Note: the PDK is modified. The flow below ran on IHP SG13G2 with a modified .lib file, in which the cells' delays, pin capacitances and power were randomly rescaled. The results are therefore not those of the original IHP SG13G2. The other PDK files (.lef, .gds, wire RC) are unchanged.

<file path="src/rtl/score_counter.sv">
// BCD game score counter: run/over FSM, prescaled tick points, bonus add, wrap or saturate.
// Optional high-score tracking is built only when SCORE_COUNTER_HISCORE_EN is defined.
module score_counter #(
  parameter int unsigned DIGITS   = 4,
  parameter int unsigned TICK_DIV = 1,
  parameter int unsigned WRAP     = 1
) (
  input  logic                clk,
  input  logic                rst_n,
  input  logic                game_start,
  input  logic                game_over,
  input  logic                game_tick,
  input  logic                bonus_valid,
  input  logic [3:0]          bonus_val,
  output logic [4*DIGITS-1:0] score,
  output logic [4*DIGITS-1:0] hi_score,
  output logic                active,
  output logic                rollover,
  output logic                new_hi
);

  localparam int unsigned       W        = 4 * DIGITS;
  localparam logic [W-1:0]      MAX_BCD  = {DIGITS{4'h9}};
  localparam logic [7:0]        DIV_LAST = 8'(TICK_DIV - 1);

  typedef enum logic [1:0] {
    IDLE,
    RUN,
    OVER
  } state_e;

  state_e       state_q, state_d;
  logic         active_q, active_d;
  logic [7:0]   presc_q, presc_d;
  logic [W-1:0] score_q, score_d;
  logic         roll_q, roll_d;

  logic         tick_pt;
  logic [3:0]   bonus_c;
  logic [3:0]   inc;
  logic [W-1:0] sum_bcd;
  logic         carry_out;
  logic [4:0]   dsum;
  logic         cy;
  logic [W-1:0] score_inc;
  logic         roll_inc;

  // State register
  always_ff @(posedge clk or negedge rst_n) begin
    if (!rst_n) begin
      state_q  <= IDLE;
      active_q <= 1'b0;
    end else begin
      state_q  <= state_d;
      active_q <= active_d;
    end
  end

  // Next-state logic: start wins over over, and is honoured from any state
  always_comb begin
    state_d = state_q;
    if (game_start) begin
      state_d = RUN;
    end else if ((state_q == RUN) && game_over) begin
      state_d = OVER;
    end
  end

  // Output logic
  always_comb begin
    active_d = (state_d == RUN);
  end

  always_comb begin
    tick_pt = (state_q == RUN) && game_tick && (presc_q == DIV_LAST);
    bonus_c = (bonus_val > 4'd9) ? 4'd9 : bonus_val;
    inc     = (tick_pt ? 4'd1 : 4'd0) + (bonus_valid ? bonus_c : 4'd0);
  end

  // Increment enters digit 0; later digits only ever see a carry of one
  always_comb begin
    sum_bcd = '0;
    cy      = 1'b0;
    dsum    = '0;
    for (int unsigned i = 0; i < DIGITS; i++) begin
      dsum = {1'b0, score_q[4*i +: 4]} + ((i == 0) ? {1'b0, inc} : {4'b0000, cy});
      if (dsum >= 5'd10) begin
        sum_bcd[4*i +: 4] = 4'(dsum - 5'd10);
        cy                = 1'b1;
      end else begin
        sum_bcd[4*i +: 4] = dsum[3:0];
        cy                = 1'b0;
      end
    end
    carry_out = cy;
  end

  always_comb begin
    score_inc = sum_bcd;
    roll_inc  = carry_out;
    if (WRAP == 0) begin
      if (score_q == MAX_BCD) begin
        score_inc = score_q;
        roll_inc  = 1'b0;
      end else if (carry_out || (sum_bcd == MAX_BCD)) begin
        score_inc = MAX_BCD;
        roll_inc  = 1'b1;
      end
    end
  end

  always_comb begin
    presc_d = presc_q;
    score_d = score_q;
    roll_d  = 1'b0;
    if (game_start) begin
      presc_d = '0;
      score_d = '0;
    end else if (state_q == RUN) begin
      if (game_tick) begin
        presc_d = (presc_q == DIV_LAST) ? '0 : presc_q + 8'd1;
      end
      score_d = score_inc;
      roll_d  = roll_inc;
    end
  end

  always_ff @(posedge clk or negedge rst_n) begin
    if (!rst_n) begin
      presc_q <= '0;
      score_q <= '0;
      roll_q  <= 1'b0;
    end else begin
      presc_q <= presc_d;
      score_q <= score_d;
      roll_q  <= roll_d;
    end
  end

`ifdef SCORE_COUNTER_HISCORE_EN
  logic [W-1:0] hi_q, hi_d;
  logic         new_hi_q, new_hi_d;

  // Packed BCD orders the same as its binary reading, so a plain compare suffices
  always_comb begin
    hi_d     = hi_q;
    new_hi_d = 1'b0;
    if (!game_start && (state_q == RUN) && game_over && (score_d > hi_q)) begin
      hi_d     = score_d;
      new_hi_d = 1'b1;
    end
  end

  always_ff @(posedge clk or negedge rst_n) begin
    if (!rst_n) begin
      hi_q     <= '0;
      new_hi_q <= 1'b0;
    end else begin
      hi_q     <= hi_d;
      new_hi_q <= new_hi_d;
    end
  end

  assign hi_score = hi_q;
  assign new_hi   = new_hi_q;
`else
  assign hi_score = '0;
  assign new_hi   = 1'b0;
`endif

  assign score    = score_q;
  assign active   = active_q;
  assign rollover = roll_q;

endmodule

</file>
<file path="config.mk">
export PLATFORM = ihp-sg13g2
export DESIGN_NAME = score_counter
export DESIGN_NICKNAME = d
export VERILOG_FILES = /design/src/rtl/score_counter.sv
export SDC_FILE = /design/constraint.sdc
export NUM_CORES = 1
export LEC_CHECK = 0
export ABC_AREA = 1
export ABC_CLOCK_PERIOD_IN_PS = 2450
export BUFFER_PORTS_ARGS = -buffer_cell sg13g2_buf_1
export CAP_MARGIN = 10
export CORE_UTILIZATION = 50
export CTS_CLUSTER_SIZE = 8
export DETAILED_ROUTE_END_ITERATION = 6
export LIB_FILES = /design/modified/sg13g2_stdcell_typ_1p20V_25C.lib
export PLACE_DENSITY = 0.75
export SETUP_SLACK_MARGIN = 0.3
export SLEW_MARGIN = 20
export SYNTH_ARGS = -nofsm -noshare
export SYNTH_HDL_FRONTEND = slang
export SYNTH_SLANG_ARGS = --single-unit
export TNS_END_PERCENT = 5
</file>
<file path="constraint.sdc">
create_clock -name clk -period 2.45 [get_ports clk]
set_input_delay 0.245 -clock clk [delete_from_list [all_inputs] [get_ports clk]]
set_output_delay 0.245 -clock clk [all_outputs]
set_load 0.02 [all_outputs]
</file>
<file path="ihp-sg13g2_excerpts/config.mk">
# Excerpt of ihp-sg13g2/config.mk
# The design's config.mk overrides what is set with ?=.
export DONT_USE_CELLS += \
sg13g2_lgcp_1 \
sg13g2_sighold \
sg13g2_slgcp_1 \
sg13g2_dfrbp_2
export MIN_ROUTING_LAYER    ?= Metal2
export MAX_ROUTING_LAYER    ?= Metal5
</file>
<file path="ihp-sg13g2_excerpts/tech.lef">
# Excerpt of ihp-sg13g2/lef/sg13g2_tech.lef
LAYER Metal1
  TYPE ROUTING ;
  DIRECTION HORIZONTAL ;
  PITCH 0.42 ;
  WIDTH 0.16 ;
END Metal1
LAYER Metal2
  TYPE ROUTING ;
  DIRECTION VERTICAL ;
  PITCH 0.48 ;
  WIDTH 0.20 ;
END Metal2
LAYER Metal3
  TYPE ROUTING ;
  DIRECTION HORIZONTAL ;
  PITCH 0.42 ;
  WIDTH 0.20 ;
END Metal3
LAYER Metal4
  TYPE ROUTING ;
  DIRECTION VERTICAL ;
  PITCH 0.48 ;
  WIDTH 0.20 ;
END Metal4
LAYER Metal5
  TYPE ROUTING ;
  DIRECTION HORIZONTAL ;
  PITCH 0.42 ;
  WIDTH 0.20 ;
END Metal5
# Excerpt of ihp-sg13g2/lef/sg13g2_stdcell.lef
SITE CoreSite
  CLASS CORE ;
  SIZE 0.48 BY 3.78 ;
END CoreSite
</file>
<file path="ihp-sg13g2_excerpts/setRC.tcl">
# Excerpt of ihp-sg13g2/setRC.tcl
# Resistance in kohm and capacitance in pF, per um of wire. Final timing uses extracted values instead.
set_layer_rc -layer Metal2 -resistance 2.53519E-03 -capacitance 1.69121E-04
set_layer_rc -layer Metal3 -resistance 1.54329E-03 -capacitance 1.82832E-04
set_layer_rc -layer Metal4 -resistance 6.31424E-04 -capacitance 1.66454E-04
set_layer_rc -layer Metal5 -resistance 6.84051E-04 -capacitance 8.57431E-05
set_wire_rc -signal -resistance 2.07259E-03 -capacitance 1.73072E-04
set_wire_rc -clock -resistance 2.48603E-03 -capacitance 1.44812E-04
</file>
<file path="ihp-sg13g2_excerpts/modified/cells.lib">
/* Modified .lib (not the original IHP SG13G2 values) */
/* An excerpt, not the whole library; the values are the modified ones that the flow read. Cells:
   for some kinds of gate, the type with the most instances after synthesis (run 1). Some cells of
   the worst setup path after synthesis (run 1) are included. Delay tables are given for some arcs
   of that path, cut to the rows and columns near its slews and loads. Where several tables fit an
   arc's edges, the slowest sets its delay; tables that set no delay on this path are left out. The
   other tables are samples, cut to their first index points. Other cells, attributes and tables are
   omitted. */
/* /design/modified/sg13g2_stdcell_typ_1p20V_25C.lib (modified) */
library (sg13g2_stdcell_typ_1p20V_25C) {
  delay_model : table_lookup;
  capacitive_load_unit (1,pf);
  leakage_power_unit : "1pW";
  time_unit : "1ns";
  voltage_unit : "1V";
  nom_voltage : 1.2;
  power_lut_template (POWER_7x7ds1) {
    variable_1 : input_transition_time;
    variable_2 : total_output_net_capacitance;
  }
  lu_table_template (TIMING_DELAY_7x7ds1) {
    variable_1 : input_net_transition;
    variable_2 : total_output_net_capacitance;
  }
  power_lut_template (passive_POWER_7x1ds1) {
    variable_1 : input_transition_time;
  }
  cell (sg13g2_a21oi_1) {
    area : 9.072;
    cell_leakage_power : 105.319;
    pin (Y) {
      direction : "output";
      function : "!((A1*A2)+B1)";
      timing () {
        related_pin : "A1";
        timing_sense : negative_unate;
        timing_type : combinational;
        cell_rise (TIMING_DELAY_7x7ds1) {
          index_1 ("0.0186, 0.0966, 0.174");
          index_2 ("0.001, 0.0234, 0.039");
          values ( \
            "0.0450338, 0.171555, 0.257987", \
            "0.0697419, 0.202716, 0.289554", \
            "0.0832671, 0.228914, 0.316858" \
          );
        }
      }
    }
    pin (A1) {
      direction : "input";
      capacitance : 0.00346601;
      rise_capacitance : 0.00343381;
      fall_capacitance : 0.00349821;
    }
    pin (A2) {
      direction : "input";
      capacitance : 0.00350691;
      rise_capacitance : 0.00356019;
      fall_capacitance : 0.00345363;
    }
    pin (B1) {
      direction : "input";
      capacitance : 0.00331003;
      rise_capacitance : 0.00339112;
      fall_capacitance : 0.00322896;
    }
  }
  cell (sg13g2_and3_1) {
    area : 12.7008;
    cell_leakage_power : 171.595;
    pin (X) {
      direction : "output";
      function : "(A*B*C)";
      timing () {
        related_pin : "A";
        timing_sense : positive_unate;
        timing_type : combinational;
        cell_rise (TIMING_DELAY_7x7ds1) {
          index_1 ("0.0186, 0.0966");
          index_2 ("0.001, 0.0234, 0.039");
          values ( \
            "0.0701223, 0.129096, 0.163387", \
            "0.094926, 0.154298, 0.188814" \
          );
        }
      }
    }
    pin (A) {
      direction : "input";
      capacitance : 0.00245965;
      rise_capacitance : 0.00245274;
      fall_capacitance : 0.00246655;
    }
    pin (B) {
      direction : "input";
      capacitance : 0.00243898;
      rise_capacitance : 0.00247983;
      fall_capacitance : 0.00239812;
    }
    pin (C) {
      direction : "input";
      capacitance : 0.00244681;
      rise_capacitance : 0.00249931;
      fall_capacitance : 0.0023943;
    }
  }
  cell (sg13g2_buf_1) {
    area : 7.2576;
    cell_leakage_power : 157.753;
    pin (X) {
      direction : "output";
      function : "A";
      timing () {
        related_pin : "A";
        timing_sense : positive_unate;
        timing_type : combinational;
        cell_rise (TIMING_DELAY_7x7ds1) {
          index_1 ("0.0186, 0.0966, 0.174");
          index_2 ("0.001, 0.0234");
          values ( \
            "0.0347906, 0.0807205", \
            "0.058082, 0.10446", \
            "0.0726516, 0.119545" \
          );
        }
      }
    }
    pin (A) {
      direction : "input";
      capacitance : 0.00251236;
      rise_capacitance : 0.00254493;
      fall_capacitance : 0.0024798;
    }
  }
  cell (sg13g2_dfrbpq_1) {
    area : 48.9888;
    cell_leakage_power : 648.355;
    pin (Q) {
      direction : "output";
      function : "IQ";
      timing () {
        related_pin : "CLK";
        timing_sense : non_unate;
        timing_type : rising_edge;
        cell_rise (TIMING_DELAY_7x7ds1) {
          index_1 ("0.0186, 0.0966");
          index_2 ("0.001, 0.0234");
          values ( \
            "0.164128, 0.232634", \
            "0.203577, 0.272687" \
          );
        }
      }
    }
    pin (CLK) {
      direction : "input";
      capacitance : 0.00321283;
      rise_capacitance : 0.00344445;
      fall_capacitance : 0.00294261;
      internal_power () {
        rise_power (passive_POWER_7x1ds1) {
          index_1 ("0.0186, 0.0966");
          values ( \
            "0.0121515, 0.0117266" \
          );
        }
      }
    }
    pin (D) {
      direction : "input";
      capacitance : 0.00164676;
      rise_capacitance : 0.00163505;
      fall_capacitance : 0.00165848;
    }
    pin (RESET_B) {
      direction : "input";
      capacitance : 0.00590053;
      rise_capacitance : 0.00591204;
      fall_capacitance : 0.00589092;
    }
    ff (IQ,IQN) {
      clear : "RESET_B'";
      clocked_on : "CLK";
      next_state : "D";
    }
  }
  cell (sg13g2_inv_1) {
    area : 5.4432;
    cell_leakage_power : 85.0543;
    pin (Y) {
      direction : "output";
      function : "!(A)";
    }
    pin (A) {
      direction : "input";
      capacitance : 0.00266673;
      rise_capacitance : 0.00271486;
      fall_capacitance : 0.00261861;
    }
  }
  cell (sg13g2_inv_2) {
    area : 7.2576;
    pin (Y) {
      direction : "output";
      function : "!(A)";
      timing () {
        related_pin : "A";
        timing_sense : negative_unate;
        timing_type : combinational;
        cell_fall (TIMING_DELAY_7x7ds1) {
          index_1 ("0.0186, 0.0966");
          index_2 ("0.001, 0.0468");
          values ( \
            "0.0153995, 0.0637835", \
            "0.0304541, 0.104352" \
          );
        }
      }
    }
    pin (A) {
      direction : "input";
      capacitance : 0.00527764;
      rise_capacitance : 0.00537205;
      fall_capacitance : 0.00518322;
    }
  }
  cell (sg13g2_nand2_1) {
    area : 7.2576;
    cell_leakage_power : 82.0581;
    pin (Y) {
      direction : "output";
      function : "!(A*B)";
      internal_power () {
        related_pin : "B";
        rise_power (POWER_7x7ds1) {
          index_1 ("0.0186, 0.0966, 0.174");
          index_2 ("0.001, 0.0234, 0.039");
          values ( \
            "0.00299231, 0.00321864, 0.00318078", \
            "0.0027583, 0.00300982, 0.00301779", \
            "0.00293676, 0.00291522, 0.00297214" \
          );
        }
      }
    }
    pin (A) {
      direction : "input";
      capacitance : 0.00291479;
      rise_capacitance : 0.00295692;
      fall_capacitance : 0.00287266;
    }
    pin (B) {
      direction : "input";
      capacitance : 0.0030079;
      rise_capacitance : 0.00312699;
      fall_capacitance : 0.0028888;
    }
  }
  cell (sg13g2_nand3_1) {
    area : 9.072;
    pin (Y) {
      direction : "output";
      function : "!(A*B*C)";
      timing () {
        related_pin : "A";
        timing_sense : negative_unate;
        timing_type : combinational;
        cell_fall (TIMING_DELAY_7x7ds1) {
          index_1 ("0.0186, 0.0966, 0.174");
          index_2 ("0.001, 0.0234");
          values ( \
            "0.0421724, 0.173033", \
            "0.0666438, 0.208398", \
            "0.0822079, 0.242236" \
          );
        }
      }
    }
    pin (A) {
      direction : "input";
      capacitance : 0.00290857;
      rise_capacitance : 0.0029449;
      fall_capacitance : 0.00287224;
    }
    pin (B) {
      direction : "input";
      capacitance : 0.00303958;
      rise_capacitance : 0.00314606;
      fall_capacitance : 0.00293311;
    }
    pin (C) {
      direction : "input";
      capacitance : 0.00300896;
      rise_capacitance : 0.00313125;
      fall_capacitance : 0.00288667;
    }
  }
  cell (sg13g2_nor2_1) {
    area : 7.2576;
    cell_leakage_power : 75.4604;
    pin (Y) {
      direction : "output";
      function : "!(A+B)";
      timing () {
        related_pin : "A";
        timing_sense : negative_unate;
        timing_type : combinational;
        cell_rise (TIMING_DELAY_7x7ds1) {
          index_1 ("0.0186, 0.0966");
          index_2 ("0.001, 0.0234");
          values ( \
            "0.0478206, 0.197125", \
            "0.0747961, 0.232606" \
          );
        }
      }
    }
    pin (A) {
      direction : "input";
      capacitance : 0.00422655;
      rise_capacitance : 0.00418693;
      fall_capacitance : 0.00426616;
    }
    pin (B) {
      direction : "input";
      capacitance : 0.00405749;
      rise_capacitance : 0.00415995;
      fall_capacitance : 0.00395502;
    }
  }
  cell (sg13g2_o21ai_1) {
    area : 9.072;
    cell_leakage_power : 100.046;
    pin (Y) {
      direction : "output";
      function : "!((A1+A2)*B1)";
      timing () {
        related_pin : "A1";
        timing_sense : negative_unate;
        timing_type : combinational;
        cell_rise (TIMING_DELAY_7x7ds1) {
          index_1 ("0.0186, 0.0966");
          index_2 ("0.001, 0.0234");
          values ( \
            "0.05481, 0.183374", \
            "0.0781856, 0.209946" \
          );
        }
      }
      timing () {
        related_pin : "A2";
        timing_sense : negative_unate;
        timing_type : combinational;
        cell_rise (TIMING_DELAY_7x7ds1) {
          index_1 ("0.0186, 0.0966");
          index_2 ("0.001, 0.0234");
          values ( \
            "0.0479567, 0.177418", \
            "0.0720759, 0.206633" \
          );
        }
      }
      internal_power () {
        related_pin : "B1";
        rise_power (POWER_7x7ds1) {
          index_1 ("0.0186, 0.0966, 0.174");
          index_2 ("0.001, 0.0234, 0.039");
          values ( \
            "0.00224398, 0.00292447, 0.00291437", \
            "0.00204077, 0.00261173, 0.00266336", \
            "0.00223724, 0.00242005, 0.00260073" \
          );
        }
      }
    }
    pin (A1) {
      direction : "input";
      capacitance : 0.00394471;
      rise_capacitance : 0.00405309;
      fall_capacitance : 0.00383634;
    }
    pin (A2) {
      direction : "input";
      capacitance : 0.0039085;
      rise_capacitance : 0.00412722;
      fall_capacitance : 0.00368978;
    }
    pin (B1) {
      direction : "input";
      capacitance : 0.00375527;
      rise_capacitance : 0.00386056;
      fall_capacitance : 0.00364998;
    }
  }
  cell (sg13g2_or2_1) {
    area : 9.072;
    cell_leakage_power : 116.044;
    pin (X) {
      direction : "output";
      function : "(A+B)";
      timing () {
        related_pin : "A";
        timing_sense : positive_unate;
        timing_type : combinational;
        cell_rise (TIMING_DELAY_7x7ds1) {
          index_1 ("0.0186, 0.0966, 0.174");
          index_2 ("0.001, 0.0234");
          values ( \
            "0.054112, 0.117447", \
            "0.0897892, 0.153627", \
            "0.112797, 0.177469" \
          );
        }
      }
    }
    pin (A) {
      direction : "input";
      capacitance : 0.00246875;
      rise_capacitance : 0.0024593;
      fall_capacitance : 0.00247819;
    }
    pin (B) {
      direction : "input";
      capacitance : 0.00229712;
      rise_capacitance : 0.00234896;
      fall_capacitance : 0.00224527;
    }
  }
  cell (sg13g2_tielo) {
    area : 7.2576;
    cell_leakage_power : 81.5657;
    pin (L_LO) {
      direction : "output";
      function : "0";
    }
  }
  cell (sg13g2_xnor2_1) {
    area : 14.5152;
    cell_leakage_power : 239.563;
    pin (Y) {
      direction : "output";
      function : "!(A^B)";
    }
    pin (A) {
      direction : "input";
      capacitance : 0.00550935;
      rise_capacitance : 0.00554188;
      fall_capacitance : 0.00547683;
    }
    pin (B) {
      direction : "input";
      capacitance : 0.00498654;
      rise_capacitance : 0.00500742;
      fall_capacitance : 0.00496567;
    }
  }
  cell (sg13g2_xor2_1) {
    area : 14.5152;
    pin (X) {
      direction : "output";
      function : "(A^B)";
      timing () {
        related_pin : "B";
        timing_sense : positive_unate;
        timing_type : combinational;
        when : "!A";
        cell_rise (TIMING_DELAY_7x7ds1) {
          index_1 ("0.0186, 0.0966");
          index_2 ("0.001, 0.0234");
          values ( \
            "0.0898306, 0.244016", \
            "0.127411, 0.284203" \
          );
        }
      }
    }
    pin (A) {
      direction : "input";
      capacitance : 0.00563036;
      rise_capacitance : 0.00569738;
      fall_capacitance : 0.00556334;
    }
    pin (B) {
      direction : "input";
      capacitance : 0.0050329;
      rise_capacitance : 0.00511243;
      fall_capacitance : 0.00495336;
    }
  }
}
</file>
The following results are with the modified .lib, not the original.
### Yosys cells after proc, flatten, opt, wreduce, memory -nomap -nowiden

Index checks and enable logic that the tools add are counted.

| cells by class | value |
|---|---|
| reduce and logical (&&, ||, !) cells | 7 |
| magnitude comparators | 5 |
| eq/ne operators | 2 |
| mux-type cells | 21 |
| $add $sub $neg | 10 |

Operators by type and width:

| kind | count |
|---|---|
| $mux 16 | 2 |
| $mux 8 | 4 |
| $mux 4 | 6 |
| $ge 5x4->1 const B | 4 |
| $sub 4x4->4 const B | 4 |
| $add 4x1->5 | 3 |
| $add 8x1->8 const B | 1 |
| $logic_not 8->1 | 1 |
| $mux 1 | 7 |
| $add 4x4->5 | 1 |
| $add 1x4->4 | 1 |
| $eq 2x1->1 const B | 2 |
| $gt 4x4->1 const B | 1 |
| $mux 2 | 2 |
| $reduce_bool 2->1 | 2 |
| $logic_and 1x1->1 | 3 |
| $reduce_and 2->1 | 1 |

| word-level totals | value |
|---|---|
| word-level logic and storage cells | 50 |
| register bits after elaboration | 28 |
| bits of input ports | 10 |
| output and inout bits | 35 |

### Longest topological paths before layout

Gate-level depths: netlist (run 1).

| logic depth | value |
|---|---|
| depth in word-level cells | 19 |
| mapped depth | 28 |
| gate-level depth less buffers | 28 |

### Least setup slack after synthesis (run 1)

OpenSTA, ideal clock, no wires.

| timing path | value |
|---|---|
| path kind | input to register |
| start point | input port bonus_val[3] |
| end point | register score_q[13] (netlist: score[13]) |
| stages on the path | 22 |
| required time | 2.325 ns |
| setup time | 0.125 ns |
| path slack | 0.362 ns |
| data arrival time | 1.963 ns |
| path buffers | 0 |
| cells stage by stage | nand2_2 -> o21ai_1 -> nand3_1 -> nand2_2 -> nand3_1 -> nand2_1 -> xor2_1 -> nand2_2 -> nand3_1 -> nand2_2 -> nand2_2 -> nand3_1 -> nand3_1 -> nand3_1 -> nand2_2 -> inv_2 -> nand2_2 -> nand2_2 -> o21ai_1 -> nand2_1 -> nand2_1 -> nand2_1 |

| on the way | value |
|---|---|
| cells in the longest elaborated chain, start to end | 18 |
| elaborated cells between the ends (all ways) | 19 |
| classes of those cells | add/sub: 6; order compare: 5; mux: 8 |

Ends and longest elaborated chain:

| element | RTL line | text |
|---|---|---|
| start, declared | 14 | `input logic [3:0] bonus_val,` |
| $gt 4x4->1 | 76 | `bonus_c = (bonus_val > 4'd9) ? 4'd9 : bonus_val;` |
| $mux 4 * | 76 |  |
| $mux 4 * | 77 | `inc = (tick_pt ? 4'd1 : 4'd0) + (bonus_valid ? bonus_c : 4'd0);` |
| $add 1x4->4 * | 77 |  |
| $add 4x4->5 * | 86 | `dsum = {1'b0, score_q[4*i +: 4]} + ((i == 0) ? {1'b0, inc} : {4'b0000, cy});` |
| $ge 5x4->1 * | 87 | `if (dsum >= 5'd10) begin` |
| $mux 1 * | 87 |  |
| $add 4x1->5 * | 86 |  |
| [... 2 more ...] | n/a |  |
| $add 4x1->5 * | 86 |  |
| $ge 5x4->1 * | 87 |  |
| $mux 1 * | 87 |  |
| $add 4x1->5 * | 86 |  |
| $sub 4x4->4 / $ge 5x4->1 (equally long branches) | 88, 87 |  |
| $mux 4 * | 87 |  |
| $mux 16 * | 119 | `end else if (state_q == RUN) begin` |
| $mux 16 * | 116 | `if (game_start) begin` |
| end signal, assigned | 135 | `score_q <= score_d;` |
| end, declared | 35 | `logic [W-1:0] score_q, score_d;` |

Every way passes the cells marked *; elsewhere a longest branch is shown, timed or not. The select of a mux whose other input is x is not followed.
A chain may end at the register's enable or synchronous reset.

### Worst setup path after layout (run 1)

| timing path | value |
|---|---|
| start point | register presc_q[5] |
| end point | register score_q[14] (netlist: score[14]) |

| on the way | value |
|---|---|
| cells in the longest elaborated chain, start to end | 18 |
| elaborated cells between the ends (all ways) | 19 |
| classes of those cells | add/sub: 6; order compare: 4; mux: 7; reduce/logical: 2 |

Ends and longest elaborated chain:

| element | RTL line | text |
|---|---|---|
| start, declared | 34 | `logic [7:0] presc_q, presc_d;` |
| start signal, assigned | 134 | `presc_q <= presc_d;` |
| $logic_not 8->1 * | 75 | `tick_pt = (state_q == RUN) && game_tick && (presc_q == DIV_LAST);` |
| $logic_and 1x1->1 * | 75 |  |
| $mux 1 * | 77 |  |
| $add 1x4->4 * | 77 |  |
| $add 4x4->5 * | 86 |  |
| $ge 5x4->1 * | 87 |  |
| $mux 1 * | 87 |  |
| $add 4x1->5 * | 86 |  |
| [... 2 more ...] | n/a |  |
| $add 4x1->5 * | 86 |  |
| $ge 5x4->1 * | 87 |  |
| $mux 1 * | 87 |  |
| $add 4x1->5 * | 86 |  |
| $sub 4x4->4 / $ge 5x4->1 (equally long branches) | 88, 87 |  |
| $mux 4 * | 87 |  |
| $mux 16 * | 119 |  |
| $mux 16 * | 116 |  |

Marked as above.

### Cells and area after synthesis (run 1), for the excerpt's cell types

Instances and area:

| library cell | count | area (µm²) |
|---|---|---|
| nand2_1 | 48 | 348.4 |
| inv_1 | 39 | 212.3 |
| dfrbpq_1 | 28 | 1371.7 |
| o21ai_1 | 28 | 254.0 |
| nand3_1 | 23 | 208.7 |
| buf_1 | 19 | 137.9 |
| nor2_1 | 14 | 101.6 |
| a21oi_1 | 9 | 81.6 |
| inv_2 | 4 | 29.0 |
| xnor2_1 | 3 | 43.5 |
| and3_1 | 3 | 38.1 |
| xor2_1 | 1 | 14.5 |
| or2_1 | 1 | 9.1 |
| tielo | 1 | 7.3 |
| other types (10) | 32 | 344.7 |
| all cells | 253 | 3202.4 |

### Cell delays on the worst setup path before layout (run 1)

OpenSTA, ideal clock, no wires.

| launch | value |
|---|---|
| path kind | input to register |
| arrival at the input port | 0.2450 ns |

Arc by arc:

| library cell | timing arc | edge in and out | input slew (ns) | fanout | load capacitance (pF) | arc delay (ns) | arrival at the output (ns) |
|---|---|---|---|---|---|---|---|
| nand2_2 | B->Y | rise->fall | 0.0000 | 2 | 0.0067 | 0.0383 | 0.2833 |
| o21ai_1 | A1->Y | fall->rise | 0.0286 | 6 | 0.0180 | 0.1559 | 0.4392 |
| nand3_1 | C->Y | rise->fall | 0.1728 | 3 | 0.0114 | 0.1626 | 0.6018 |
| nand2_2 | A->Y | fall->rise | 0.1210 | 3 | 0.0093 | 0.0573 | 0.6591 |
| nand3_1 | A->Y | rise->fall | 0.0460 | 2 | 0.0096 | 0.1027 | 0.7618 |
| nand2_1 | B->Y | fall->rise | 0.1022 | 1 | 0.0051 | 0.0657 | 0.8275 |
| xor2_1 | B->X | rise->rise | 0.0482 | 3 | 0.0147 | 0.1988 | 1.0263 |
| nand2_2 | B->Y | rise->fall | 0.1788 | 2 | 0.0055 | 0.0808 | 1.1071 |
| nand3_1 | A->Y | fall->rise | 0.0452 | 2 | 0.0089 | 0.0561 | 1.1633 |
| nand2_2 | A->Y | rise->fall | 0.0606 | 4 | 0.0171 | 0.0751 | 1.2384 |
| nand2_2 | A->Y | fall->rise | 0.0654 | 3 | 0.0086 | 0.0432 | 1.2816 |
| nand3_1 | A->Y | rise->fall | 0.0457 | 3 | 0.0086 | 0.0965 | 1.3782 |
| nand3_1 | A->Y | fall->rise | 0.0939 | 4 | 0.0113 | 0.0831 | 1.4612 |
| nand3_1 | A->Y | rise->fall | 0.0764 | 2 | 0.0084 | 0.1063 | 1.5676 |
| nand2_2 | A->Y | fall->rise | 0.0964 | 2 | 0.0083 | 0.0512 | 1.6188 |
| inv_2 | A->Y | rise->fall | 0.0503 | 3 | 0.0124 | 0.0361 | 1.6549 |
| nand2_2 | A->Y | fall->rise | 0.0269 | 2 | 0.0087 | 0.0326 | 1.6875 |
| nand2_2 | A->Y | rise->fall | 0.0454 | 2 | 0.0066 | 0.0461 | 1.7336 |
| o21ai_1 | A2->Y | fall->rise | 0.0354 | 3 | 0.0082 | 0.0951 | 1.8287 |
| nand2_1 | A->Y | rise->fall | 0.1002 | 1 | 0.0029 | 0.0606 | 1.8893 |
| nand2_1 | B->Y | fall->rise | 0.0426 | 1 | 0.0030 | 0.0388 | 1.9281 |
| nand2_1 | A->Y | rise->fall | 0.0291 | 1 | 0.0017 | 0.0346 | 1.9627 |

| end of the path | value |
|---|---|
| data arrival time | 1.9627 ns |
| required time | 2.3250 ns |
| path slack | 0.3623 ns |

The following results are with the modified .lib, not the original.
==> results.json, run 1 <==
{
  "status": "finished, final reports clean",
  "rsz0062_at_grt": "yes",
  "drv_cap": 0,
  "hold_start": "game_start",
  "drv_slew": 0,
  "hold_viol_final": 0,
  "yosys-top-cells-count": "48 x nand2_1, 39 x inv_1, 28 x dfrbpq_1, 28 x o21ai_1, 23 x nand3_1",
  "antennaDiodeCount": 0,
  "wl_metal3_um": 2640,
  "fillers": 349,
  "leakagePower_uw": 0.2039,
  "num_io_pins": 45,
  "detail_route.vias_per_cell": 5.452,
  "ctsHoldBuffers": 0,
  "hp-class": "in -> reg",
  "syn-instance-count": 253,
  "final_area_sq_um": 3781,
  "grt_max_degree": 9,
  "path_clk_slew_ns": 0.03,
  "synth_cell_type_count": 24,
  "required_ns": 2.47,
  "power.density_nw_per_um2": 322.3,
  "synth_warnings": 1,
  "setup_viol": 0,
  "drcViolationCount": 0,
  "vias": 1750,
  "worst-endpoint-arrival_ns": 2.21,
  "grt_pass1_wl_um": 9446,
  "ys_seq_elements": 28,
  "clk_latency_ns": 0.14,
  "place_congestion": 0.4922,
  "ir_drop_mv": 3.452,
  "overflow": 0,
  "yosys.area.top_type": "dfrbpq_1",
  "area_growth_pct": 18.07,
  "portBuffers": 27,
  "startpoint": "presc_q[5]",
  "die_y_um": 115.0,
  "rr_startpoint": "presc_q[5]",
  "wl_metal4_um": 371,
  "placement.cell_area_sq_um": 3427,
  "tns_ns": 0,
  "drtIter0Drc": 72,
  "start_util_pct": 53.16,
  "fin_skew_ns": 0.002264,
  "cp_max_fo": 4,
  "wirelength_um": 6333,
  "max_slew_margin_pct": 87.11,
  "drv_fanout": 0,
  "grtUsageTotal_pct": 6.315,
  "max_freq_mhz": 456.2,
  "fin_nets": 333,
  "antenna_found_initial": 0,
  "cp-end-kind": "register",
  "start_kind": "register",
  "layout-drive-gt1-share_pct": 13.71,
  "die_x_um": 115.0,
  "cts-htree-levels": 2,
  "numCtsBuffers": 5,
  "rows": 20,
  "post-dp-hpwl_um": 4463,
  "cts_buffer_depth": 2,
  "cts_sinks": 28,
  "avgSynthCellArea_sq_um": 12.66,
  "synth_most_common_cell": "nand2_1",
  "die_area_sq_um": 13230,
  "fin_crit_sh_pct": 89.48,
  "synth-seq-area-share_pct": 42.83,
  "n_tap_cell": 0,
  "worstSetupPathType": "reg -> reg",
  "netlist_area_sq_um": 3202,
  "ant_nets": 0,
  "fin_crit_ns": 2.192,
  "report.power.total_uw": 1219,
  "core_region_area_sq_um": 6024,
  "cts-root-buf": "buf_4",
  "grt_pass1_vias": 1669,
  "wl_metal2_um": 3321,
  "ys.flop_type": "dfrbpq_1",
  "worstMarginPinSlew_ns": 0.3232,
  "wire_per_inst_um": 19.73,
  "synth_area_leaders": "dfrbpq_1 43%, nand2_1 11%, o21ai_1 7.9%",
  "synth.top_cell.area_share_pct": 42.83,
  "drt_pass1_iterations": 4,
  "cts_tree": "built"
}
## logic make-up (layout without fill, tap and decap cells)
| group | after synthesis | after routing | share of synthesized area, % |
|---|---|---|---|
| simple gates | 117 | 117 | 31.22 |
| xor+xnor | 4 | 4 | 1.813 |
| flops | 28 | 28 | 42.83 |
| other cells | 1 | 17 | 0.2266 |
| compound gates | 41 | 41 | 12.07 |
| buf+inv | 62 | 114 | 11.84 |
## cell type report
type                    instances  area (sq um)  area share (%)
repair buffers                 66         486.3           12.86
inverters                      43         243.1           6.430
tie cells                      17         123.4           3.263
multi-input cells             162          1473           38.96
clock buffers                   5         72.58           1.919
flip-flops and latches         28          1383           36.56
## report_power, final
group	internal, uW	switching [uW]
Combinational	123	159
Sequential	725	15.5
Clock	92.1	104
## flip-flops by register name, indices dropped and copies added, names as in the netlist
signal,cells
presc_q,8
score,16
rollover,1
state_q,2
active,1
## routing by layer
layer | GRT usage, % | share of wire [%] | vias to the layer above
Metal1 | - | - | 935
Metal2 | 15.76 | 52 | 746
Metal5 | 0 | 0 | -
Metal4 | 0 | 5.9 | 0
Metal3 | 10.15 | 42 | 69
## worst max-delay path, cell delays in order, from the launching register on
cell	delay (ns)
dfrbpq_2	0.21
nor2_2	0.08
nand2_2	0.07
nor2_2	0.12
nand3_1	0.15
nand2_2	0.06
nand3_1	0.13
a21oi_2	0.12
inv_2	0.04
nand2_2	0.04
nand2_2	0.05
nand2_2	0.04
nand3_1	0.14
nand2_2	0.09
nand2_2	0.06
nand3_1	0.05
nand3_1	0.09
nand3_1	0.08
nand4_1	0.09
buf_2	0.08
o21ai_1	0.11
nand3_1	0.09
nand2_1	0.04
nand2_1	0.04
## final timing paths
kind                            slack, ns         end  cells after the start
worst min-delay path                 0.27  state_q[1]                      2
min in group asynchronous            0.40  presc_q[0]                      1
worst max-delay path                 0.26   score[14]                     23
worst max register to register       0.26   score[14]                     23
max in group asynchronous            1.66    score[6]                      3
worst min register to register       0.33  state_q[1]                      2
## through the flow
| stage | setup slack [ns] | cells | utilization (%) | hold WS, ns |
|---|---|---|---|---|
| final | 0.2578 | 321 | 62.77 | 0.2741 |
| after global routing | 0.02363 | 321 | 62.77 | 0.2740 |
| after CTS | 0.3000 | 297 | 59.10 | 0.2699 |
| after global placement | 0.1712 | 284 | 56.90 | 0.3066 |
| after floorplan | 0.3623 | 269 | - | 0.2918 |
| after detailed placement | 0.05856 | 284 | 56.90 | 0.3107 |
## timing repair
action / 4_1_cts / 5_1_grt
setup buffers: 8 / 24
gates resized for setup: 0 / 16
endpoints found under the setup margin: 6 / 8
pin swaps: 4 / 17
## layout by cell type, fill, tap and decap left out, types with 2 or more instances in the layout
cell,instances
a21oi_1,9
tielo,17
o21ai_1,28
nand3_1,23
nor2_2,5
nand2_1,43
and3_1,3
dfrbpq_1,22
nor2_1,11
a21o_1,2
buf_4,5
and3_2,2
inv_1,38
buf_2,4
and2_1,2
nand2b_1,5
buf_1,62
nand4_1,5
nand2_2,16
inv_2,5
xnor2_1,3
dfrbpq_2,6
(Power assumes the default switching activity.)
==> run 2: changes to the inputs <==
--- a/config.mk
+++ b/config.mk
@@ -15,7 +15,7 @@
 export LIB_FILES = /design/modified/sg13g2_stdcell_typ_1p20V_25C.lib
 export PLACE_DENSITY = 0.75
 export SETUP_SLACK_MARGIN = 0.3
-export SLEW_MARGIN = 20
+export SLEW_MARGIN = 5
 export SYNTH_ARGS = -nofsm -noshare
 export SYNTH_HDL_FRONTEND = slang
 export SYNTH_SLANG_ARGS = --single-unit
==> constraint.sdc (replaced) <==
create_clock -name clk -period 2.45 [get_ports clk]
set_input_delay 0.3675 -clock clk [delete_from_list [all_inputs] [get_ports clk]]
set_output_delay 0.3675 -clock clk [all_outputs]
set_load 0.02 [all_outputs]
The following results are with the modified .lib, not the original.
==> run 2 against run 1 <==
Count of clock-buffer cells in the layout stayed put. Clock power about the same. Final cell count rose by 2.2%. Non-clock buffer count is 7 higher. Final area grew 1.4%. Clock skew grew 0.00086 ns. First-iteration DRC count increased by 60%. Critical path depth rose by 9. Global-route usage up 0.38 points.
==> results.json, run 2 (synthesis results as in run 1) <==
{
  "status": "finished, final reports clean",
  "startpoint": "presc_q[0]",
  "worst-endpoint-arrival_ns": 2.35,
  "die_x_um": 115.0,
  "crit_slowest_cell": "dfrbpq_1",
  "path_clk_slew_ns": 0.04,
  "drt_pass1_iterations": 4,
  "start_util_pct": 53.16,
  "numCtsBuffers": 5,
  "seqPwrFrac_pct": 57.5,
  "p_comb_share_pct": 27.2,
  "switching_power_uw": 306.7,
  "grt_pass1_vias": 1717,
  "wirelength_um": 6423,
  "max_slew_margin_pct": 83.92,
  "rsz0062_at_grt": "yes",
  "post-dp-hpwl_um": 4456,
  "antenna_found_initial": 0,
  "critPathCapture": "score[3]",
  "cts_sinks": 28,
  "ant_nets": 0,
  "leakagePower_uw": 0.2045,
  "clk_latency_ns": 0.14,
  "drv_slew": 0,
  "ctsHoldBuffers": 0,
  "reg2reg_depth": 32,
  "wire_per_inst_um": 19.58,
  "overflow": 0,
  "cts_tree": "built",
  "ir_drop_mv": 1.844,
  "max_stage_delay_ns": 0.22,
  "final_common_cell": "buf_1",
  "antennaDiodeCount": 0,
  "sw_frac_of_total_pct": 23.84,
  "worstSetupPathType": "reg -> reg",
  "setup_viol": 0,
  "placement.cell_area_sq_um": 3435,
  "rr_startpoint": "presc_q[0]",
  "fin_nets": 340,
  "worstReg2RegEnd": "score[3]",
  "n_tap_cell": 0,
  "largest_reg_flops": 16,
  "fin_cells": 328,
  "power.density_nw_per_um2": 335.5,
  "hp-class": "reg -> reg",
  "fin_crit_ns": 2.345,
  "layout-drive-gt1-share_pct": 13.72,
  "cpMostUsedCell": "buf_1",
  "fin_skew_ns": 0.003119,
  "required_ns": 2.46,
  "grtUsageTotal_pct": 6.698,
  "rows": 20,
  "drv_cap": 0,
  "tns_ns": 0,
  "place_congestion": 0.4906,
  "cp-end-kind": "register",
  "intPower_uw": 979.2,
  "portBuffers": 27,
  "drcViolationCount": 0,
  "fin_crit_sh_pct": 95.71,
  "core_region_area_sq_um": 6024,
  "area_growth_pct": 19.72,
  "cp_max_fo": 4,
  "max_freq_mhz": 426.4,
  "cts-htree-levels": 2,
  "grt_max_degree": 9,
  "start_kind": "register",
  "cts_buffer_depth": 2,
  "p_clk_share_pct": 15.3,
  "final_cell_mix": "66 x buf_1, 43 x nand2_1, 38 x inv_1",
  "cts-root-buf": "buf_4",
  "grt_pass1_wl_um": 9943,
  "vias": 1791,
  "post-place-cells": 285,
  "drtIter0Drc": 115,
  "num_io_pins": 45,
  "die_y_um": 115.0,
  "detail_route.vias_per_cell": 5.460,
  "drv_fanout": 0,
  "final_area_sq_um": 3834,
  "r2r_slack_ns": 0.10,
  "die_area_sq_um": 13230,
  "worstMarginPinSlew_ns": 0.4031,
  "hold_viol_final": 0
}
[run 2: cell types whose count changed in the layout (fill, tap and decap cells not counted)]
cell	previous run	this run
buf_1	62	66
buf_2	4	7
dfrbpq_1	22	24
dfrbpq_2	6	4
[run 2: power groups by stage]
stage | clock network [uW] | registers (uW) | logic (uW)
final | 197 | 739 | 350
after CTS | 200 | 739 | 307
after global placement | 0 | 745 | 236
after global routing | 220 | 743 | 379
after floorplan | 0 | 758 | 178
after detailed placement | 0 | 746 | 238
[run 2: cell type report]
type / instances / area [sq um]
clock buffers: 5 / 72.58
fillers: 327 / 2190
inverters: 43 / 243.1
multi-input cells: 162 / 1473
flip-flops and latches: 28 / 1379
tie cells: 17 / 123.4
repair buffers: 73 / 542.5
[run 2: worst max-delay path: cells and delay by family, from the launching register on]
| kind | cells | cell delay (ns) |
|---|---|---|
| and+or+nand+nor | 10 | 0.84 |
| xor gates and xnor gates | 1 | 0.17 |
| AOI/OAI and AO/OA | 1 | 0.04 |
| DFF | 1 | 0.22 |
| buffers and inverters | 20 | 0.95 |
[run 2: worst min-delay path by stage]
stage                     slack, ns       start  cells past startpoint    endpoint
after detailed placement       0.31  presc_q[7]                      2  presc_q[7]
after global placement         0.30  presc_q[7]                      2  presc_q[7]
final                          0.32   score[10]                      2   score[10]
after floorplan                0.29  presc_q[7]                      2  presc_q[7]
after CTS                      0.32  presc_q[7]                      2  presc_q[7]
after global routing           0.34   score[10]                      2   score[10]
[run 2: layer usage]
metal / routed length (um) / part of all wire [%] / GRT usage, %
Metal5: 0 / 0 / 0
Metal4: 260 / 4.0 / 0
Metal3: 2701 / 42 / 10.18
Metal2: 3461 / 54 / 17.48
[run 2: through the flow]
step / utilization [%] / worst slack (ns) / hold slack, ns / power, uW
floorplan: - / 0.2599 / 0.2918 / 936.2
global placement: 57.02 / 0.07574 / 0.3032 / 980.8
detailed placement: 57.02 / -0.05378 / 0.3078 / 984.0
CTS: 61.90 / 0.2853 / 0.3200 / 1245
global route: 63.64 / -0.02956 / 0.3411 / 1342
finish: 63.64 / 0.1050 / 0.3234 / 1286
[run 2: timing repair]
item,4_1_cts,5_1_grt
pin swaps,6,7
gates resized for setup,2,16
setup buffers,29,9
setup endpoints to repair,8,10
==> run 3: changes to the inputs <==
--- a/config.mk
+++ b/config.mk
@@ -5,16 +5,16 @@
 export SDC_FILE = /design/constraint.sdc
 export NUM_CORES = 1
 export LEC_CHECK = 0
-export ABC_AREA = 1
+export ABC_AREA = 0
 export ABC_CLOCK_PERIOD_IN_PS = 2450
 export BUFFER_PORTS_ARGS = -buffer_cell sg13g2_buf_1
 export CAP_MARGIN = 10
 export CORE_UTILIZATION = 50
-export CTS_CLUSTER_SIZE = 8
+export CTS_CLUSTER_SIZE = 5
 export DETAILED_ROUTE_END_ITERATION = 6
 export LIB_FILES = /design/modified/sg13g2_stdcell_typ_1p20V_25C.lib
-export PLACE_DENSITY = 0.75
-export SETUP_SLACK_MARGIN = 0.3
+export PLACE_DENSITY = 0.74
+export SETUP_SLACK_MARGIN = 0.15
 export SLEW_MARGIN = 5
 export SYNTH_ARGS = -nofsm -noshare
 export SYNTH_HDL_FRONTEND = slang
The following results are with the modified .lib, not the original.
==> run 3 against run 2 <==
Combinational power down 32%. Sequential cell count stayed put. Largest power group unchanged. Final area up 2.7%. Setup slack gained 0.21 ns.
==> results.json, run 3 <==
{
  "drv_slew": 0,
  "yosys.area.top_type": "dfrbpq_1",
  "worstSetupPathType": "reg -> reg",
  "portBuffers": 27,
  "clk_latency_ns": 0.14,
  "synth.top_cell.area_share_pct": 38.30,
  "multiInputGateArea_sq_um": 1958,
  "switching_power_uw": 248.9,
  "fin_nets": 309,
  "numCtsBuffers": 5,
  "fin_skew_ns": 0.003410,
  "p_clk_share_pct": 16.9,
  "max_stage_delay_ns": 0.30,
  "wirelength_um": 6460,
  "required_ns": 2.45,
  "die_area_sq_um": 14310,
  "start_kind": "register",
  "min_path_cells": 2,
  "ys.flop_type": "dfrbpq_1",
  "die_x_um": 119.6,
  "layout-drive-gt1-share_pct": 4.377,
  "ant_nets": 0,
  "cts_sinks": 28,
  "grtUsageTotal_pct": 6.353,
  "synth_cell_type_count": 33,
  "ir_drop_mv": 2.721,
  "cp_max_fo": 8,
  "worstMarginPinSlew_ns": 0.4046,
  "grt_max_degree": 9,
  "rows": 22,
  "post-dp-hpwl_um": 5113,
  "synth_warnings": 1,
  "drtIter0Drc": 86,
  "max_freq_mhz": 468.8,
  "rsz0062_at_grt": "yes",
  "antennaDiodeCount": 0,
  "finalWorstSetupSlack_ns": 0.3170,
  "crit_slowest_cell": "or4_1",
  "cts-root-buf": "buf_4",
  "syn-instance-count": 253,
  "vias": 1791,
  "die_y_um": 119.6,
  "p_comb_share_pct": 20.6,
  "fillers": 402,
  "seqPwrFrac_pct": 62.5,
  "hp-class": "reg -> reg",
  "cts_buffer_depth": 2,
  "fin_cells": 297,
  "synth-seq-area-share_pct": 38.30,
  "cts_tree": "built",
  "path_clk_slew_ns": 0.04,
  "drv_fanout": 0,
  "core_region_area_sq_um": 6985,
  "setup_viol": 0,
  "num_io_pins": 45,
  "drv_cap": 0,
  "final_cell_mix": "48 x buf_1, 28 x dfrbpq_1, 25 x nor2_1",
  "crit_chain": "nand3b_1, buf_1, nor3_2, buf_1, a221oi_1, or4_1, nand3_1, a221oi_1, buf_1, a221oi_1, nand3_1, a21oi_1",
  "detail_route.vias_per_cell": 6.030,
  "wire_per_inst_um": 21.75,
  "worst-endpoint-arrival_ns": 2.14,
  "area_growth_pct": 9.929,
  "yosys-top-cells-count": "28 x dfrbpq_1, 25 x buf_1, 25 x nor2_1, 17 x a21oi_1, 17 x nand2_1",
  "leakagePower_uw": 0.2740,
  "grt_pass1_wl_um": 10500,
  "drt_pass1_iterations": 4,
  "drcViolationCount": 0,
  "r2r_slack_ns": 0.32,
  "hold_viol_final": 0,
  "synth_area_leaders": "dfrbpq_1 38%, buf_1 5.1%, nor2_1 5.1%",
  "cts-htree-levels": 2,
  "power.density_nw_per_um2": 294.5,
  "synth_most_common_cell": "dfrbpq_1",
  "start_util_pct": 51.27,
  "whs_ns": 0.3398,
  "tns_ns": 0,
  "final_common_cell": "buf_1",
  "sw_frac_of_total_pct": 21.47,
  "status": "finished, final reports clean",
  "ys_seq_elements": 28,
  "cp-end-kind": "register",
  "fin_crit_ns": 2.133,
  "place_congestion": 0.4828,
  "n_tap_cell": 0,
  "netlist_area_sq_um": 3582,
  "seq_area_sq_um": 1372,
  "grt_pass1_vias": 1771,
  "avgSynthCellArea_sq_um": 14.16,
  "place_ws_ns": 0.09797,
  "intPower_uw": 910.2,
  "antenna_found_initial": 0,
  "max_slew_margin_pct": 83.86,
  "post-place-cells": 291,
  "largest_reg_flops": 16,
  "ctsHoldBuffers": 0,
  "fin_crit_sh_pct": 87.06,
  "overflow": 0,
  "reg2reg_depth": 12
}
[run 3: kinds of logic after synthesis]
kind of cell,after synthesis,synth area share [%]
AO/OA/AOI/OAI,55,16.77
multiplexers,5,2.533
other,1,0.2026
buffers and inverters,36,6.839
AND/OR/NAND/NOR,114,29.69
XOR/XNOR,14,5.674
flip-flops,28,38.30
[run 3: metal layers]
layer / GRT usage, % / vias up / wire length (um)
Metal1: - / 968 / -
Metal2: 16.37 / 789 / 3585
Metal3: 9.704 / 34 / 2700
Metal4: 0.1670 / 0 / 173
Metal5: 0 / - / 0
[run 3: worst paths after layout]
path	from	endpoint
setup / recovery	state_q[0]	score[11]
hold / removal	score[12]	score[12]
setup reg to reg	state_q[0]	score[11]
hold reg to reg	score[12]	score[12]
max in group asynchronous	rst_n	state_q[1]
min in group asynchronous	rst_n	score[11]
[run 3: critical path, delay by kind of cell, from the launching register on]
| kind | cells | cell delay, ns |
|---|---|---|
| AOI/OAI and AO/OA | 4 | 0.60 |
| buffers and inverters | 3 | 0.34 |
| and+or+nand+nor | 5 | 0.82 |
| DFF | 1 | 0.24 |
[run 3: repair_timing]
item | 4_1_cts | 5_1_grt
setup buffers | 0 | 1
resized for setup | 0 | 0
setup endpoints to repair | 0 | 7
[run 3: power by group through the flow]
| stage | clock network, uW | logic [uW] | registers (uW) |
|---|---|---|---|
| 5_1_grt | 215 | 261 | 727 |
| 3_3_place_gp | 0 | 236 | 732 |
| 6_report | 195 | 239 | 725 |
| 4_1_cts | 198 | 238 | 724 |
| 2_1_floorplan | 0 | 183 | 737 |
| 3_5_place_dp | 0 | 237 | 732 |
[run 3: area by class of cell]
class | instances | area share [%]
tie cells | 17 | 3.134
multi-input cells | 188 | 49.72
repair buffers | 49 | 9.078
clock buffers | 5 | 1.843
flip-flops and latches | 28 | 34.84
inverters | 10 | 1.382
[run 3: stage by stage]
stage / utilization (%) / area [sq um] / total power [uW]
finish: 56.36 / 3937 / 1159
global route: 56.36 / 3937 / 1204
CTS: 56.23 / 3928 / 1161
detailed placement: 55.19 / 3856 / 968.3
global placement: 55.19 / 3856 / 968.0
floorplan: - / 3698 / 920.2
